This run uses the IHP SG13G2 PDK with a modified .lib file. The gates' delay, capacitance and power values were changed, so the results differ from those of the original IHP SG13G2. The other PDK files (.lef, .gds, wire RC) are unchanged.

--- src/rtl/gray_step_arbiter.sv ---
// gray_step_arbiter: round-robin front end that lends one 3-bit Gray counter to NREQ clients.
// Build option GRAY_SEQ_CHECK_EN adds a sticky Gray-sequence checker on SeqErr.
module gray_step_arbiter #(
  parameter int NREQ = 2
) (
  input  logic              Clk,
  input  logic              Reset,
  input  logic [NREQ-1:0]   Req,
  input  logic [3*NREQ-1:0] Steps,
  output logic [NREQ-1:0]   Gnt,
  output logic [NREQ-1:0]   Done,
  output logic              WrapNew,
  output logic              Busy,
  output logic              CntEn,
  output logic              CntReset,
  input  logic              CntOverflow,
  input  logic [2:0]        CntValue,
  output logic              SeqErr,
  output logic [1:0]        DbgState
);
  localparam int IW = $clog2(NREQ);

  typedef enum logic [1:0] {IDLE, GRANT, RUN, DONE} state_t;

  // Handshake: a requester holds Req until its one-cycle Done pulse; Gnt marks the
  // owner from GRANT through DONE, and Req/Steps are ignored once the job is latched.
  state_t          state, state_n;
  logic [IW-1:0]   ptr, win, pick;
  logic [2:0]      rem;
  logic            is_rst, ovf0;
  logic [NREQ-1:0] win_oh;

  // Nearest set request after the pointer wins; scanning far-to-near leaves it last.
  always_comb begin
    pick = ptr;
    for (int k = NREQ; k >= 1; k--) begin
      if (Req[(int'(ptr) + k) % NREQ]) pick = IW'((int'(ptr) + k) % NREQ);
    end
  end

  always_comb begin
    win_oh = '0;
    for (int i = 0; i < NREQ; i++) win_oh[i] = (int'(win) == i);
  end

  always_ff @(posedge Clk or negedge Reset) begin
    if (!Reset) begin
      state  <= IDLE;
      ptr    <= IW'(NREQ - 1);
      win    <= '0;
      rem    <= 3'd0;
      is_rst <= 1'b0;
      ovf0   <= 1'b0;
    end else begin
      state <= state_n;
      case (state)
        IDLE: if (|Req) win <= pick;
        GRANT: begin
          rem    <= Steps[3*int'(win) +: 3];
          is_rst <= (Steps[3*int'(win) +: 3] == 3'd0);
          ovf0   <= CntOverflow;
          ptr    <= win;
        end
        RUN: if (!is_rst) rem <= rem - 3'd1;
        default: ;
      endcase
    end
  end

  always_comb begin
    state_n  = state;
    CntEn    = 1'b0;
    CntReset = 1'b0;
    case (state)
      IDLE:  if (|Req) state_n = GRANT;
      GRANT: state_n = RUN;
      RUN: begin
        if (is_rst) begin
          CntReset = 1'b1;
          state_n  = DONE;
        end else begin
          CntEn = 1'b1;
          if (rem == 3'd1) state_n = DONE;
        end
      end
      DONE:    state_n = IDLE;
      default: state_n = IDLE;
    endcase
  end

  assign Busy     = (state != IDLE);
  assign Gnt      = Busy ? win_oh : '0;
  assign Done     = (state == DONE) ? win_oh : '0;
  assign WrapNew  = (state == DONE) && CntOverflow && !ovf0 && !is_rst;
  assign DbgState = state;

`ifdef GRAY_SEQ_CHECK_EN
  logic       en_q, rst_q, seq_err;
  logic [2:0] val_q, diff;

  assign diff = CntValue ^ val_q;

  // After an En cycle exactly one bit may change; after a counter reset it must read zero.
  always_ff @(posedge Clk or negedge Reset) begin
    if (!Reset) begin
      en_q    <= 1'b0;
      rst_q   <= 1'b0;
      val_q   <= 3'd0;
      seq_err <= 1'b0;
    end else begin
      en_q  <= CntEn;
      rst_q <= CntReset;
      val_q <= CntValue;
      if ((en_q && (diff == 3'd0 || (diff & (diff - 3'd1)) != 3'd0)) ||
          (rst_q && CntValue != 3'd0))
        seq_err <= 1'b1;
    end
  end

  assign SeqErr = seq_err;
`else
  logic unused_cnt_value;
  assign unused_cnt_value = ^CntValue;
  assign SeqErr = 1'b0;
`endif

endmodule

--- config.mk ---
export PLATFORM = ihp-sg13g2
export DESIGN_NAME = gray_step_arbiter
export DESIGN_NICKNAME = d
export VERILOG_FILES = /design/src/rtl/gray_step_arbiter.sv
export SDC_FILE = /design/constraint.sdc
export NUM_CORES = 1
export LEC_CHECK = 0
export ABC_AREA = 1
export BUFFER_PORTS_ARGS = -buffer_cell sg13g2_buf_2
export CELL_PAD_IN_SITES_DETAIL_PLACEMENT = 0
export CELL_PAD_IN_SITES_GLOBAL_PLACEMENT = 2
export CORE_AREA = 24 24 87 90
export CTS_CLUSTER_DIAMETER = 30
export DETAILED_ROUTE_END_ITERATION = 12
export DIE_AREA = 0 0 111 114
export HOLD_SLACK_MARGIN = 0.03
export LIB_FILES = /design/modified/sg13g2_stdcell_typ_1p20V_25C.lib
export PLACE_DENSITY_LB_ADDON = 0.1
export SLEW_MARGIN = 20
export SYNTH_ARGS = -nofsm -noshare
export SYNTH_HDL_FRONTEND = slang
export SYNTH_SLANG_ARGS = --single-unit
export TNS_END_PERCENT = 5
--- constraint.sdc ---
create_clock -name Clk -period 0.8 [get_ports Clk]
set_clock_uncertainty 0.1 [all_clocks]
set_input_delay 0.16 -clock Clk [delete_from_list [all_inputs] [get_ports Clk]]
set_output_delay 0.16 -clock Clk [all_outputs]
set_load 0.005 [all_outputs]
--- ihp-sg13g2_excerpts/config.mk ---
# Some lines of ihp-sg13g2/config.mk
# A value set with ?= is a default, which the design's own settings replace.
export DONT_USE_CELLS += \
sg13g2_lgcp_1 \
sg13g2_sighold \
sg13g2_slgcp_1 \
sg13g2_dfrbp_2
export MIN_ROUTING_LAYER    ?= Metal2
export MAX_ROUTING_LAYER    ?= Metal5
--- ihp-sg13g2_excerpts/tech.lef ---
# Some lines of ihp-sg13g2/lef/sg13g2_tech.lef
LAYER Metal1
  TYPE ROUTING ;
  DIRECTION HORIZONTAL ;
  PITCH 0.42 ;
  WIDTH 0.16 ;
END Metal1
LAYER Metal2
  TYPE ROUTING ;
  DIRECTION VERTICAL ;
  PITCH 0.48 ;
  WIDTH 0.20 ;
END Metal2
LAYER Metal3
  TYPE ROUTING ;
  DIRECTION HORIZONTAL ;
  PITCH 0.42 ;
  WIDTH 0.20 ;
END Metal3
LAYER Metal4
  TYPE ROUTING ;
  DIRECTION VERTICAL ;
  PITCH 0.48 ;
  WIDTH 0.20 ;
END Metal4
LAYER Metal5
  TYPE ROUTING ;
  DIRECTION HORIZONTAL ;
  PITCH 0.42 ;
  WIDTH 0.20 ;
END Metal5
# Some lines of ihp-sg13g2/lef/sg13g2_stdcell.lef
SITE CoreSite
  CLASS CORE ;
  SIZE 0.48 BY 3.78 ;
END CoreSite
--- ihp-sg13g2_excerpts/setRC.tcl ---
# Some lines of ihp-sg13g2/setRC.tcl
# Resistance in kohm and capacitance in pF, per um of wire. Final timing uses extracted values instead.
set_layer_rc -layer Metal2 -resistance 2.53519E-03 -capacitance 1.69121E-04
set_layer_rc -layer Metal3 -resistance 1.54329E-03 -capacitance 1.82832E-04
set_layer_rc -layer Metal4 -resistance 6.31424E-04 -capacitance 1.66454E-04
set_layer_rc -layer Metal5 -resistance 6.84051E-04 -capacitance 8.57431E-05
set_wire_rc -signal -resistance 2.07259E-03 -capacitance 1.73072E-04
set_wire_rc -clock -resistance 2.48603E-03 -capacitance 1.44812E-04
--- ihp-sg13g2_excerpts/modified/cells.lib ---
/* Modified .lib (not the original IHP SG13G2 values) */
/* Excerpt of the modified library that the flow read. It holds, for a selection of cell families,
   the type with the most total area after synthesis of run 1. Some cells of the worst setup path
   after synthesis of run 1 are included. Some of that path's arcs have their delay table, with only
   the index points near the path's slews and loads. Further tables are examples, with their first
   few index points only. Everything else is left out. */
/* /design/modified/sg13g2_stdcell_typ_1p20V_25C.lib (modified) */
library (sg13g2_stdcell_typ_1p20V_25C) {
  delay_model : table_lookup;
  capacitive_load_unit (1,pf);
  leakage_power_unit : "1pW";
  time_unit : "1ns";
  voltage_unit : "1V";
  nom_voltage : 1.2;
  power_lut_template (POWER_7x7ds1) {
    variable_1 : input_transition_time;
    variable_2 : total_output_net_capacitance;
  }
  lu_table_template (TIMING_DELAY_7x7ds1) {
    variable_1 : input_net_transition;
    variable_2 : total_output_net_capacitance;
  }
  power_lut_template (passive_POWER_7x1ds1) {
    variable_1 : input_transition_time;
  }
  cell (sg13g2_a21oi_1) {
    area : 9.072;
    cell_leakage_power : 119.056;
    pin (Y) {
      direction : "output";
      function : "!((A1*A2)+B1)";
      timing () {
        related_pin : "A1";
        timing_sense : negative_unate;
        timing_type : combinational;
        cell_rise (TIMING_DELAY_7x7ds1) {
          index_1 ("0.0186, 0.0966, 0.174");
          index_2 ("0.001, 0.0234, 0.039");
          values ( \
            "0.0361209, 0.137601, 0.206927", \
            "0.0559388, 0.162595, 0.232247", \
            "0.0667872, 0.183608, 0.254146" \
          );
        }
      }
    }
    pin (A1) {
      direction : "input";
      capacitance : 0.00283308;
      rise_capacitance : 0.00280676;
      fall_capacitance : 0.0028594;
    }
    pin (A2) {
      direction : "input";
      capacitance : 0.00286652;
      rise_capacitance : 0.00291007;
      fall_capacitance : 0.00282297;
    }
    pin (B1) {
      direction : "input";
      capacitance : 0.00270559;
      rise_capacitance : 0.00277187;
      fall_capacitance : 0.00263932;
    }
  }
  cell (sg13g2_and2_1) {
    area : 9.072;
    cell_leakage_power : 141.738;
    pin (X) {
      direction : "output";
      function : "(A*B)";
      timing () {
        related_pin : "A";
        timing_sense : positive_unate;
        timing_type : combinational;
        cell_rise (TIMING_DELAY_7x7ds1) {
          index_1 ("0.0186, 0.0966");
          index_2 ("0.001, 0.0234, 0.039");
          values ( \
            "0.0470712, 0.0959082, 0.126937", \
            "0.0699259, 0.119454, 0.150429" \
          );
        }
      }
    }
    pin (A) {
      direction : "input";
      capacitance : 0.00302565;
      rise_capacitance : 0.0030278;
      fall_capacitance : 0.00302348;
    }
    pin (B) {
      direction : "input";
      capacitance : 0.00301798;
      rise_capacitance : 0.0030815;
      fall_capacitance : 0.00295446;
    }
  }
  cell (sg13g2_buf_1) {
    area : 7.2576;
    cell_leakage_power : 147.825;
    pin (X) {
      direction : "output";
      function : "A";
      timing () {
        related_pin : "A";
        timing_sense : positive_unate;
        timing_type : combinational;
        cell_rise (TIMING_DELAY_7x7ds1) {
          index_1 ("0.0186, 0.0966, 0.174");
          index_2 ("0.001, 0.0234, 0.039");
          values ( \
            "0.0337966, 0.0784142, 0.108046", \
            "0.0564225, 0.101475, 0.131155", \
            "0.0705758, 0.11613, 0.145753" \
          );
        }
      }
    }
    pin (A) {
      direction : "input";
      capacitance : 0.0024671;
      rise_capacitance : 0.00249908;
      fall_capacitance : 0.00243511;
    }
  }
  cell (sg13g2_dfrbpq_1) {
    area : 48.9888;
    cell_leakage_power : 576.883;
    pin (Q) {
      direction : "output";
      function : "IQ";
      timing () {
        related_pin : "CLK";
        timing_sense : non_unate;
        timing_type : rising_edge;
        cell_rise (TIMING_DELAY_7x7ds1) {
          index_1 ("0.0186, 0.0966");
          index_2 ("0.001, 0.0234, 0.039, 0.0648");
          values ( \
            "0.0937872, 0.132934, 0.158923, 0.202045", \
            "0.11633, 0.155821, 0.18188, 0.224788" \
          );
        }
      }
    }
    pin (CLK) {
      direction : "input";
      capacitance : 0.00279738;
      rise_capacitance : 0.00299904;
      fall_capacitance : 0.0025621;
      internal_power () {
        rise_power (passive_POWER_7x1ds1) {
          index_1 ("0.0186, 0.0966, 0.174");
          values ( \
            "0.0129248, 0.0124728, 0.0125037" \
          );
        }
      }
    }
    pin (D) {
      direction : "input";
      capacitance : 0.00143382;
      rise_capacitance : 0.00142363;
      fall_capacitance : 0.00144402;
    }
    pin (RESET_B) {
      direction : "input";
      capacitance : 0.00513753;
      rise_capacitance : 0.00514756;
      fall_capacitance : 0.00512916;
    }
    ff (IQ,IQN) {
      clear : "RESET_B'";
      clocked_on : "CLK";
      next_state : "D";
    }
  }
  cell (sg13g2_inv_1) {
    area : 5.4432;
    cell_leakage_power : 51.6626;
    pin (Y) {
      direction : "output";
      function : "!(A)";
      timing () {
        related_pin : "A";
        timing_sense : negative_unate;
        timing_type : combinational;
        cell_rise (TIMING_DELAY_7x7ds1) {
          index_1 ("0.0186, 0.0966");
          index_2 ("0.001, 0.0234, 0.039");
          values ( \
            "0.0176856, 0.0730113, 0.110198", \
            "0.0342567, 0.109546, 0.148214" \
          );
        }
      }
    }
    pin (A) {
      direction : "input";
      capacitance : 0.00246601;
      rise_capacitance : 0.00251051;
      fall_capacitance : 0.00242151;
    }
  }
  cell (sg13g2_nand2_1) {
    area : 7.2576;
    cell_leakage_power : 108.057;
    pin (Y) {
      direction : "output";
      function : "!(A*B)";
      timing () {
        related_pin : "A";
        timing_sense : negative_unate;
        timing_type : combinational;
        cell_fall (TIMING_DELAY_7x7ds1) {
          index_1 ("0.0186, 0.0966, 0.174");
          index_2 ("0.001, 0.0234");
          values ( \
            "0.0229135, 0.0943479", \
            "0.0402277, 0.125855", \
            "0.0499873, 0.15291" \
          );
        }
      }
      internal_power () {
        related_pin : "B";
        rise_power (POWER_7x7ds1) {
          index_1 ("0.0186, 0.0966");
          index_2 ("0.001, 0.0234");
          values ( \
            "0.00140025, 0.00150616", \
            "0.00129074, 0.00140844" \
          );
        }
      }
    }
    pin (A) {
      direction : "input";
      capacitance : 0.00331882;
      rise_capacitance : 0.00336679;
      fall_capacitance : 0.00327085;
    }
    pin (B) {
      direction : "input";
      capacitance : 0.00342484;
      rise_capacitance : 0.00356043;
      fall_capacitance : 0.00328923;
    }
  }
  cell (sg13g2_nor2_1) {
    area : 7.2576;
    cell_leakage_power : 119.41;
    pin (Y) {
      direction : "output";
      function : "!(A+B)";
      timing () {
        related_pin : "A";
        timing_sense : negative_unate;
        timing_type : combinational;
        cell_fall (TIMING_DELAY_7x7ds1) {
          index_1 ("0.0186, 0.0966, 0.174");
          index_2 ("0.001, 0.0234, 0.039");
          values ( \
            "0.0221294, 0.0674604, 0.0979062", \
            "0.0452643, 0.108457, 0.141173", \
            "0.0585314, 0.139608, 0.177805" \
          );
        }
      }
    }
    pin (A) {
      direction : "input";
      capacitance : 0.00252376;
      rise_capacitance : 0.00250011;
      fall_capacitance : 0.00254742;
    }
    pin (B) {
      direction : "input";
      capacitance : 0.00242282;
      rise_capacitance : 0.002484;
      fall_capacitance : 0.00236163;
    }
  }
  cell (sg13g2_o21ai_1) {
    area : 9.072;
    cell_leakage_power : 84.8488;
    pin (Y) {
      direction : "output";
      function : "!((A1+A2)*B1)";
      timing () {
        related_pin : "A1";
        timing_sense : negative_unate;
        timing_type : combinational;
        cell_rise (TIMING_DELAY_7x7ds1) {
          index_1 ("0.0186, 0.0966, 0.174");
          index_2 ("0.001, 0.0234, 0.039");
          values ( \
            "0.0401049, 0.134176, 0.19859", \
            "0.057209, 0.153619, 0.218203", \
            "0.0683304, 0.170259, 0.235079" \
          );
        }
      }
      internal_power () {
        related_pin : "B1";
        rise_power (POWER_7x7ds1) {
          index_1 ("0.0186, 0.0966, 0.174");
          index_2 ("0.001, 0.0234");
          values ( \
            "0.00167436, 0.0021821", \
            "0.00152273, 0.00194875", \
            "0.00166932, 0.00180573" \
          );
        }
      }
    }
    pin (A1) {
      direction : "input";
      capacitance : 0.00320297;
      rise_capacitance : 0.00329097;
      fall_capacitance : 0.00311497;
    }
    pin (A2) {
      direction : "input";
      capacitance : 0.00317357;
      rise_capacitance : 0.00335116;
      fall_capacitance : 0.00299598;
    }
    pin (B1) {
      direction : "input";
      capacitance : 0.00304915;
      rise_capacitance : 0.00313464;
      fall_capacitance : 0.00296366;
    }
  }
  cell (sg13g2_tielo) {
    area : 7.2576;
    cell_leakage_power : 49.7493;
    pin (L_LO) {
      direction : "output";
      function : "0";
    }
  }
  cell (sg13g2_xnor2_1) {
    area : 14.5152;
    cell_leakage_power : 239.563;
    pin (Y) {
      direction : "output";
      function : "!(A^B)";
      timing () {
        related_pin : "A";
        timing_sense : non_unate;
        timing_type : combinational;
        cell_rise (TIMING_DELAY_7x7ds1) {
          index_1 ("0.0186, 0.0966");
          index_2 ("0.001, 0.0234");
          values ( \
            "0.0397092, 0.136083", \
            "0.0598146, 0.159566" \
          );
        }
      }
    }
    pin (A) {
      direction : "input";
      capacitance : 0.00590288;
      rise_capacitance : 0.00593773;
      fall_capacitance : 0.00586803;
    }
    pin (B) {
      direction : "input";
      capacitance : 0.00534273;
      rise_capacitance : 0.00536509;
      fall_capacitance : 0.00532036;
    }
  }
}
Results with the modified .lib:
* Word level (Yosys, flattened, before mapping)
Cells that the tools add are included.
Storage, ports and cells: bits of input ports 14, output and inout bits 11, register bits 9, logic and storage cells 56
Operators by class: shift operators 1, $mul 1, equal/unequal tests 7, magnitude comparators 2, $add $sub $neg 3, reduce and logical (&&, ||, !) cells 13, mux-type cells 20, bitwise gates (word level) 3
Operators with widths (number):
- 1-bit 2-to-1 mux | 12
- 2-bit 2-to-1 mux | 5
- 2-bit one-hot mux with 4 select lines | 1
- 2-bit by 3-bit < comparator with 1-bit output, second input constant | 2
- 3-bit one-hot mux with 2 select lines | 1
- 2-bit AND reduction | 3
- 6-bit by 4-bit indexed part select with 3-bit output | 1
- 2-bit == test, second input constant | 2
- 2-bit inequality test, second input constant | 2
- 2-bit nonzero test | 2
- 3-bit by 1-bit == test with 1-bit output, second input constant | 1
- 1-bit logical AND | 3
- 3-bit zero test | 1
- 2-bit by 1-bit multiplier with 3-bit output, first input constant | 1
- 3-bit 2-to-1 mux | 1
- 3-bit inequality test, second input constant | 1
- 3-bit by 1-bit subtractor with 3-bit output, second input constant | 1
- 1-bit adder, second input constant | 2
- 1-bit bitwise AND, first input constant | 2
- 2-bit by 1-bit == test with 1-bit output, second input constant | 1
- 1-bit zero test | 2
- 2-bit zero test | 1
- 2-bit OR reduction | 1
- 1-bit inverter | 1

* Longest topological paths before layout
Gate-level depths: netlist of run 1.
depth after elaboration 7, gate-level depth with buffers 7, depth with buffers taken out 7

* Least setup slack after synthesis of run 1
OpenSTA, ideal clock, no wires.
path type flip-flop to output port, start register state[0], in the netlist DbgState[0], end output port Gnt[0], stages on the path, launching flop included 5, slack 215 ps, required time 540 ps, data arrival time 325 ps, buffers on the path 0, cells stage by stage dfrbpq_1 -> nor2_1 -> inv_1 -> nand2_1 -> inv_1
Between the ends: cells in the longest elaborated chain, start to end 2
RTL lines:
- start: declaration | RTL line 27 | state_t state, state_n;
- start signal: assignment | RTL line 55 | state <= state_n;
- 2-bit nonzero test | RTL line 91 | assign Busy = (state != IDLE);
- via Busy | RTL line 13 | output logic Busy,
- 2-bit 2-to-1 mux | RTL line 92 | assign Gnt = Busy ? win_oh : '0;
- end: declaration | RTL line 10 | output logic [NREQ-1:0] Gnt,
The timed path passes the listed nets, and every way through them passes these cells.

* Worst setup path after layout of run 1
start register state[0], in the netlist DbgState[0], end output port WrapNew
Between the ends: cells in the longest elaborated chain, start to end 4
RTL lines:
- 2-bit == test | RTL line 94 | assign WrapNew = (state == DONE) && CntOverflow && !ovf0 && !is_rst;
- 1-bit logical AND (3 in series) | RTL line 94
- end: declaration | RTL line 12 | output logic WrapNew,
Every way passes these cells.

* The excerpt's cells in the synthesized netlist of run 1
Cells by type:
- dfrbpq_1 | number 9, area of all instances 440.9 um2
- nand2_1 | number 18, area of all instances 130.6 um2
- o21ai_1 | number 13, area of all instances 117.9 um2
- inv_1 | number 13, area of all instances 70.8 um2
- nor2_1 | number 8, area of all instances 58.1 um2
- a21oi_1 | number 2, area of all instances 18.1 um2
- xnor2_1 | number 1, area of all instances 14.5 um2
- and2_1 | number 1, area of all instances 9.1 um2
- buf_1 | number 1, area of all instances 7.3 um2
- tielo | number 1, area of all instances 7.3 um2
- types not in the excerpt (9) | number 13, area of all instances 141.5 um2
- total | number 80, area of all instances 1016.1 um2

* Cell delays on the worst setup path before layout of run 1
OpenSTA, ideal clock, no wires.
Start of the path: path type flip-flop to output port, launch clock arrival 0.0000 ns
Arc by arc:
- dfrbpq_1 | timing arc CLK -> Q, edges rise -> rise, input transition 0.0000 ns, load 0.0335 pF, arc delay 0.1443 ns, output arrival 0.1443 ns
- nor2_1 | timing arc A -> Y, edges rise -> fall, input transition 0.0861 ns, load 0.0058 pF, arc delay 0.0551 ns, output arrival 0.1993 ns
- inv_1 | timing arc A -> Y, edges fall -> rise, input transition 0.0365 ns, load 0.0151 pF, arc delay 0.0591 ns, output arrival 0.2585 ns
- nand2_1 | timing arc A -> Y, edges rise -> fall, input transition 0.0610 ns, load 0.0024 pF, arc delay 0.0373 ns, output arrival 0.2958 ns
- inv_1 | timing arc A -> Y, edges fall -> rise, input transition 0.0264 ns, load 0.0050 pF, arc delay 0.0296 ns, output arrival 0.3254 ns
End of the path: data arrival time 0.3254 ns, required time 0.5400 ns, slack 0.2146 ns

Results with the modified .lib:
==> results of run 1 <==
layer usage:
metal | global-route usage, % | wire length, um
Metal2 | 5.71 | 1040
Metal4 | 0 | 32
Metal5 | 0 | 0
Metal3 | 5.06 | 1240
stage by stage:
stage          instance area (um^2)  total power, mW  util [%]
5_1_grt                        1270             2.68      33.4
4_1_cts                        1250             2.46      32.8
3_3_place_gp                   1200             2.23      31.7
2_1_floorplan                  1020             1.84         -
3_5_place_dp                   1200             2.24      31.7
6_report                       1270             2.46      33.4
where the power goes:
| part | total [mW] | switching, mW | internal, mW |
|---|---|---|---|
| registers | 1.29 | 0.175 | 1.12 |
| logic | 0.954 | 0.549 | 0.405 |
| clock network | 0.214 | 0.102 | 0.111 |
path summary, 6_finish.rpt:
check | from | slack, ps | cells after the start | endpoint
setup / recovery | DbgState[0]$_DFFE_PN0P_ | 60 | 3 | WrapNew
hold / removal | Req[1] | 70 | 3 | win$_DFFE_PN0P_
setup reg to reg | DbgState[0]$_DFFE_PN0P_ | 160 | 7 | rem[1]$_DFFE_PN0P_
hold reg to reg | ptr$_DFFE_PN1P_ | 80 | 2 | ptr$_DFFE_PN1P_
max in group asynchronous | Reset | 380 | 2 | is_rst$_DFFE_PN0P_
min in group asynchronous | Reset | 90 | 1 | DbgState[0]$_DFFE_PN0P_
worst max-delay path, cell delays in order, from the launching register on:
cell and delay [ps]:
dfrbpq_2 150, nand2_2 60, nor4_2 100, buf_2 70
cells in the mapped netlist (all sizes together):
master and number:
inv 15, nor2b 1, xnor2 1, nand3 2, xor2 1, buf 1, dfrbpq 9, o21ai 13
nand2 20, tielo 1, nor2 9, nand2b 2, and2 1, nand3b 1, nor4 1, a21oi 2
layout make-up:
type / instances / area [um^2] / share of cell area (%)
Sequential cell: 9 / 445 / 35.0
Tie cell: 1 / 7.26 / 0.571
Multi-Input combinational cell: 54 / 486 / 38.3
Timing Repair Buffer: 23 / 203 / 16.0
Clock buffer: 4 / 36.3 / 2.86
Inverter: 15 / 92.5 / 7.29
cells by family (layout without fill, tap and decap cells):
kind of cell              Yosys count  count (layout)  synth area share, %
DFF                                 9               9                 43.4
xor gates and xnor gates            2               2                 2.86
and+or+nand+nor                    37              37                 29.8
buffers and inverters              16              42                 9.82
AOI/OAI and AO/OA                  15              15                 13.4
other                               1               1                0.714
flip-flops by register name (all words and copies together), names as in the netlist:
signal / count
DbgState: 2
is_rst: 1
ovf0: 1
ptr: 1
rem: 3
win: 1
timing repair:
| action | CTS | global route |
|---|---|---|
| hold endpoints to repair | 0 | 0 |
| gates cloned | 0 | 0 |
| resized for setup | 2 | 3 |
| setup buffers | 0 | 1 |
| hold buffers | 0 | 0 |
| endpoints found under the setup margin | 3 | 5 |
| pin swaps | 0 | 1 |
==> flow_summary.ini, run 1 <==
[synthesis]
ys_types = 19
yosys_warnings = 1
synth_largest_area_cell = dfrbpq_1
yosysSeqAreaShare_pct = 43.4
synthesis.nets = 94
post_synth_instance_area_um2 = 1020
postSynthAreaPerCell_um2 = 12.7
postSynthRegisterBits = 9
synth_top_cell_area_share_pct = 43.4
synth_instances = 80
synthTopCellsByArea = dfrbpq_1 43%, nand2_1 13%, o21ai_1 12%

[die]
start_util_pct = 26.7
die_outline_area_um2 = 12700
core_area_um2 = 3800
num_io_pins = 25
die-width_um = 111
floorplan.die.height_um = 114
rows = 16
floorplan.tapcells = 0

[power_and_ir_drop]
vdd_drop_max_v = 0.00777
pwr_density_cell_nw_per_um2 = 1940
p_leak_nw = 143

[run]
drv_cap = 0

[layout]
layout.filler_cells = 275
drive_above_1_share_pct = 33.0
layout-area-overhead-vs-synth_pct = 25.0
fin_cells = 106
most_common_library_cell_in_the_layout_ignoring_fill_and_taps = buf_2
final_cell_mix = 24 x buf_2, 17 x nand2_1, 13 x inv_1, 13 x o21ai_1
final_nets = 121
n_antenna_cell = 0

[drt]
detailedRoute.firstPassIterationCount = 2
avgViaCountPerCell = 5.18
finalWirelength_um = 2310
drt-wirelength-per-cell_um = 21.8
first_iter_violations = 28
drt_antenna_net_count = 0
final_routed_drc_violation_total = 0
vias_post_dr = 549

[timing]
postLayoutSetupSlackWorst_ps = 57.0
tightest_slew_ps = 125
min_period_ps = 743
drv_fanout = 0
relative_slew_margins_pct = 95.0
holdWs_ps = 72.5
max_transition_viols_final = 0
finalSetupViolations = 0
rsz0062_at_grt = false
post-route-period-util_pct = 92.9
final-hold-violation-count = 0
max_freq_ghz = 1.35
timing.setup.tns_ps = 0

[placed_design]
detailedPlacementHpwl_um = 1910
place_ws_ps = 112
portBuffers = 20
place.detailed.instances = 101
globalplace.congestion = 0.489

[global_route]
antenna_found_initial = 0
grt_max_degree = 8
grt_util_all_layers_pct = 2.68
globalRouteOverflowTotal = 0
vias_in_the_first_global_route = 562
global_route_wire_length_before_repair_um = 3550

[setup_path]
worst_setup_path_start_kind = flip-flop
critical_path_at_ps = 480
timing_worst_setup_path_type = flip-flop to output port
worst-endpoint-required_ps = 540
setup.worst_path.end_class = output port
worst-path-max-fanout = 7

[cts]
clock-sinks = 9
insertion_delay_ps = 100
cts_max_level = 1
cts_tree = built
clockBufferDepth = 2
cts.clk_slew.worst_paths_ps = 40
cts_buffers = 3
clock_tree.root_cell = buf_2

[outcome]
status = finished clean

[worst_hold_path]
hp-class = input pin to flip-flop
Power figures use the tool's default switching activity.
==> inputs of run 2 (changes only) <==
--- a/config.mk
+++ b/config.mk
@@ -16,6 +16,8 @@
 export HOLD_SLACK_MARGIN = 0.03
 export LIB_FILES = /design/modified/sg13g2_stdcell_typ_1p20V_25C.lib
 export PLACE_DENSITY_LB_ADDON = 0.1
+export RECOVER_POWER = 25
+export REMOVE_ABC_BUFFERS = 1
 export SLEW_MARGIN = 20
 export SYNTH_ARGS = -nofsm -noshare
 export SYNTH_HDL_FRONTEND = slang
Results with the modified .lib:
==> run 2 against run 1 <==
Effect of this change: combinational power rose by 2.1%; die area did not move; power rose by 0.86%; maximum frequency rose by 1.1%; global-route usage barely moved; via count rose by 0.36%; sequential power barely moved; non-clock buffer count rose by 1; hold slack improved by 0.92 ps; setup slack improved by 8.3 ps; first-iteration DRC count rose by 11%; utilization rose by 0.19 points; largest power group unchanged.
==> flow_summary.ini, run 2 (synthesized netlist as in run 1, its figures left out) <==
[global_route]
global_route_wire_length_before_repair_um = 3520
globalRouteOverflowTotal = 0
vias_in_the_first_global_route = 573
grt_max_degree = 8
grt_util_all_layers_pct = 2.64
antenna_found_initial = 0

[cts]
cts_max_level = 1
clock-sinks = 9
cts.hold.buffers_added = 0
cts_buffers = 3
insertion_delay_ps = 110
cts.clk_slew.worst_paths_ps = 40
cts_tree = built
clock_tree.root_cell = buf_2
clockBufferDepth = 2

[drt]
vias_post_dr = 551
detailedRoute.firstPassIterationCount = 3
drt_antenna_net_count = 0
first_iter_violations = 31
metal4_wirelength_um = 31
metal3_wirelength_um = 1250
finalWirelength_um = 2330
drt-wirelength-per-cell_um = 21.7
final_routed_drc_violation_total = 0
route.layer.metal2.wl_um = 1050
avgViaCountPerCell = 5.15

[layout]
drive_above_1_share_pct = 32.7
most_flops_register = rem
final_cell_mix = 23 x buf_2, 17 x nand2_1, 13 x o21ai_1
n_antenna_cell = 0
largest_register_ffs = 3
final_nets = 122
layout-area-overhead-vs-synth_pct = 25.7
most_common_library_cell_in_the_layout_ignoring_fill_and_taps = buf_2
layout.filler_cells = 273

[placed_design]
globalplace.congestion = 0.490
detailedPlacementHpwl_um = 1870
portBuffers = 20
place_ws_ps = 108

[setup_path]
timing_worst_setup_path_type = flip-flop to output port
critical_path_at_ps = 470
setup.worst_path.end_class = output port
worst_setup_path_start_kind = flip-flop
worst-endpoint-required_ps = 540
worst-path-max-fanout = 7
timing.reg2reg.worst_path_depth = 7

[worst_hold_path]
hold_depth = 3
hp-class = input pin to flip-flop

[die]
floorplan.die.height_um = 114
num_io_pins = 25
rows = 16
core_area_um2 = 3800
die_outline_area_um2 = 12700
start_util_pct = 26.7
floorplan.tapcells = 0
die-width_um = 111

[timing]
rsz0062_at_grt = false
max_transition_viols_final = 0
timing.setup.tns_ps = 0
tightest_slew_ps = 137
min_period_ps = 735
finalSetupViolations = 0
postLayoutSetupSlackWorst_ps = 65.2
holdWs_ps = 73.4
relative_slew_margins_pct = 94.6
drv_fanout = 0
post-route-period-util_pct = 91.8
final-hold-violation-count = 0
max_freq_ghz = 1.36

[power_and_ir_drop]
p_leak_nw = 143
vdd_drop_max_v = 0.00683
pwr_density_cell_nw_per_um2 = 1940
report.power.total_mw = 2.48

[outcome]
status = finished clean

[run]
drv_cap = 0
run 2: cell count changes in the layout (fill, tap and decap cells not counted):
| cell | delta |
|---|---|
| buf_1 | +2 |
| buf_2 | -1 |
| inv_1 | -1 |
| inv_2 | +1 |
run 2: worst max-delay path, stage by stage, from the launching register on:
cell and delay, ps:
dfrbpq_2 150, nand2_2 50, nor4_2 90, buf_2 70
run 2: path summary, 6_finish.rpt:
check,endpoint,slack (ps),startpoint
worst max-delay path,WrapNew,70,DbgState[0]$_DFFE_PN0P_
max in group asynchronous,ptr$_DFFE_PN1P_,350,Reset
worst min-delay path,win$_DFFE_PN0P_,70,Req[1]
worst max register to register,rem[1]$_DFFE_PN0P_,170,DbgState[0]$_DFFE_PN0P_
worst min register to register,ptr$_DFFE_PN1P_,70,win$_DFFE_PN0P_
min in group asynchronous,DbgState[1]$_DFFE_PN0P_,150,Reset
run 2: per-layer routing:
metal	global-route usage [%]	part of all wire (%)
Metal3	5.03	54
Metal4	0	1.3
Metal5	0	0
Metal2	5.55	45
run 2: report_power, final:
part           switching, mW  internal [mW]  total [mW]
clock                  0.103          0.111       0.214
sequential             0.176           1.12        1.29
combinational          0.559          0.414       0.974
run 2: area by class of cell:
cell class | instances | area [um^2] | share of cell area, %
Clock buffer | 4 | 36.3 | 2.84
Multi-Input combinational cell | 54 | 486 | 38.1
Timing Repair Buffer | 24 | 209 | 16.3
Sequential cell | 9 | 445 | 34.8
Inverter | 15 | 94.3 | 7.39
Tie cell | 1 | 7.26 | 0.568
run 2: repair_timing:
action	4_1_cts	5_1_grt
resized for setup	2	4
setup endpoints to repair	3	5
setup buffers	0	2
pin swaps	0	1
run 2: per-stage QoR:
step                std cells  util (%)  area [um^2]
global placement          101      31.7         1200
detailed placement        101      31.7         1200
CTS                       105      32.8         1250
global route              107      33.6         1280
finish                    107      33.6         1280
floorplan                  79         -         1010
==> inputs of run 3 (changes only) <==
--- a/config.mk
+++ b/config.mk
@@ -5,7 +5,6 @@
 export SDC_FILE = /design/constraint.sdc
 export NUM_CORES = 1
 export LEC_CHECK = 0
-export ABC_AREA = 1
 export BUFFER_PORTS_ARGS = -buffer_cell sg13g2_buf_2
 export CELL_PAD_IN_SITES_DETAIL_PLACEMENT = 0
 export CELL_PAD_IN_SITES_GLOBAL_PLACEMENT = 2
@@ -15,6 +14,7 @@
 export DIE_AREA = 0 0 111 114
 export HOLD_SLACK_MARGIN = 0.03
 export LIB_FILES = /design/modified/sg13g2_stdcell_typ_1p20V_25C.lib
+export MAX_ROUTING_LAYER = Metal4
 export PLACE_DENSITY_LB_ADDON = 0.1
 export RECOVER_POWER = 25
 export REMOVE_ABC_BUFFERS = 1
Results with the modified .lib:
==> run 3 against run 2 <==
Effect of this change: clock power is 2% lower; hold slack worse by 31 ps; combinational power is 19% lower; first-iteration DRC count is 39% lower; critical endpoint is now rem[0]$_DFFE_PN0P_; largest cell class unchanged; highest routed layer is now Metal3.
==> flow_summary.ini, run 3 <==
[outcome]
status = finished clean

[setup_path]
critical_path.cell_chain = mux2_1 -> mux2_1 -> mux2_1
timing_worst_setup_path_type = flip-flop to flip-flop
timing.reg2reg.worst_path_depth = 3
setup.worst_path.end_class = flip-flop
worst-endpoint-required_ps = 730
crit_slowest_cell = mux2_1
critical_path_at_ps = 680
worst_setup_path_start_kind = flip-flop
timing.critical_path.depth = 3
largest_stage_delay_worst_path_ps = 200
path_delay_family = multiplexers
cp_bufs_invs = 0
worst-path-max-fanout = 5
crit_path_frequent_cell = mux2_1

[drt]
vias_post_dr = 452
finalWirelength_um = 2150
detailedRoute.firstPassIterationCount = 2
drt-wirelength-per-cell_um = 24.4
metal3_wirelength_um = 927
metal4_wirelength_um = 0
highest-signal-layer = Metal3
drt_antenna_net_count = 0
route.layer.metal2.wl_um = 1220
avgViaCountPerCell = 5.14
first_iter_violations = 19
final_routed_drc_violation_total = 0

[worst_hold_path]
hp-class = input pin to flip-flop
hold_depth = 2

[layout]
most_flops_register = rem
finalInstanceArea_um2 = 1220
drive_above_1_share_pct = 34.1
layout-area-overhead-vs-synth_pct = 22.4
final_cell_mix = 23 x buf_2, 8 x buf_1, 7 x nor2_1, 7 x dfrbpq_1
layout.core_utilization_pct = 32.1
largest_register_ffs = 3
n_antenna_cell = 0
final_nets = 103
most_common_library_cell_in_the_layout_ignoring_fill_and_taps = buf_2

[synthesis]
yosys_warnings = 1
synth_largest_area_cell = dfrbpq_1
synth_instances = 60
postSynthAreaPerCell_um2 = 16.6
synth_top_cell_area_share_pct = 44.3
ys_top_cells_by_count = 9 x dfrbpq_1, 8 x nor2_1, 4 x a21oi_1, 4 x inv_1, 4 x nor3_1
synthTopCellsByArea = dfrbpq_1 44%, nor2_1 5.8%, mux2_1 5.5%
ys_types = 24
yosysSeqAreaShare_pct = 44.3
synth-main-ff-cell = dfrbpq_1
postSynthRegisterBits = 9
yosysMostFrequentCell = dfrbpq_1
post_synth_instance_area_um2 = 996

[cts]
cts_max_level = 1
clock-sinks = 9
cts.clk_slew.worst_paths_ps = 40
cts_tree = built
insertion_delay_ps = 110
clockBufferDepth = 2
cts_buffers = 3
clock_tree.root_cell = buf_2

[global_route]
grt_max_degree = 9
antenna_found_initial = 0
vias_in_the_first_global_route = 504
globalRouteOverflowTotal = 0
grt_util_all_layers_pct = 3.57
global_route_wire_length_before_repair_um = 3280

[timing]
post-route-period-util_pct = 93.8
postLayoutSetupSlackWorst_ps = 49.7
min_period_ps = 750
max_freq_ghz = 1.33
tightest_slew_ps = 144
rsz0062_at_grt = false
relative_slew_margins_pct = 94.3
timing.setup.tns_ps = 0
drv_fanout = 0
final-hold-violation-count = 0
max_transition_viols_final = 0
finalSetupViolations = 0

[power_and_ir_drop]
pwr_density_cell_nw_per_um2 = 1850
report.power.total_mw = 2.26
p_sw_share_pct = 28.5
pwr-share-comb_pct = 34.9
p_leak_nw = 146
p_sw_mw = 0.643
vdd_drop_max_v = 0.0185
power.internal_mw = 1.62
clkPwrFrac_pct = 9.3
seqPwrFrac_pct = 55.9

[die]
die-width_um = 111
die_outline_area_um2 = 12700
floorplan.die.height_um = 114
core_area_um2 = 3800
num_io_pins = 25
floorplan.tapcells = 0
start_util_pct = 26.2
rows = 16

[placed_design]
dpl-instance-area_um2 = 1160
portBuffers = 20
detailedPlacementHpwl_um = 1820
place_ws_ps = 46.8
globalplace.congestion = 0.591

[run]
drv_cap = 0
[run 3: cell types whose count changed in the layout (fill, tap and decap cells not counted), sizes merged, moves of 3 or more]
cell | previous run | this run
nand2 | 20 | 3
mux2 | 0 | 5
o21ai | 13 | 2
nor3 | 0 | 4
buf | 28 | 31
inv | 15 | 4
[run 3: timing repair]
action,4_1_cts,5_1_grt
setup buffers,0,1
setup endpoints to repair,1,6
pin swaps,0,0
hold buffers,0,0
gates resized for setup,1,3
[run 3: power groups by stage]
stage          registers, mW  clock network, mW  logic [mW]
5_1_grt                 1.30              0.240       0.908
3_3_place_gp            1.26                  0       0.796
6_report                1.26              0.210       0.787
2_1_floorplan           1.24                  0       0.416
4_1_cts                 1.26              0.221       0.792
3_5_place_dp            1.26                  0       0.789
[run 3: layout make-up]
type / count / area, um^2
clock buffers: 4 / 36.3
tie cells: 1 / 7.26
inverters: 4 / 21.8
flip-flops and latches: 9 / 445
multi-input cells: 43 / 479
fillers: 272 / 2580
repair buffers: 27 / 230
[run 3: worst paths after layout]
kind	startpoint	end	slack [ps]
worst max-delay path	win$_DFFE_PN0P_	rem[0]$_DFFE_PN0P_	50
worst min-delay path	Req[0]	win$_DFFE_PN0P_	40
worst max register to register	win$_DFFE_PN0P_	rem[0]$_DFFE_PN0P_	50
worst min register to register	ovf0$_DFFE_PN0P_	ovf0$_DFFE_PN0P_	80
max in group asynchronous	Reset	rem[0]$_DFFE_PN0P_	340
min in group asynchronous	Reset	win$_DFFE_PN0P_	160
[run 3: metal layers]
layer	GRT usage [%]	vias up
Metal5	-	-
Metal4	0	0
Metal3	4.23	0
Metal2	6.25	185
Metal1	-	267
[run 3: worst reg2reg max path: cells and delay by family, from the launching register on]
kind          cells  stage delay [ps]
flip-flops        1              150
multiplexers      3              430
[run 3: kinds of logic after synthesis]
logic type	after synthesis	synth area share, %
simple gates	27	24.6
compound gates	9	9.65
flops	9	44.3
buf+inv	7	8.38
mux	5	9.47
xor+xnor	2	2.91
other cells	1	0.729
[run 3: through the flow]
step                std cells  hold slack, ps
floorplan                  57            56.7
global placement           83            62.2
detailed placement         83            65.8
CTS                        87            37.2
global route               88            36.7
finish                     88            42.6
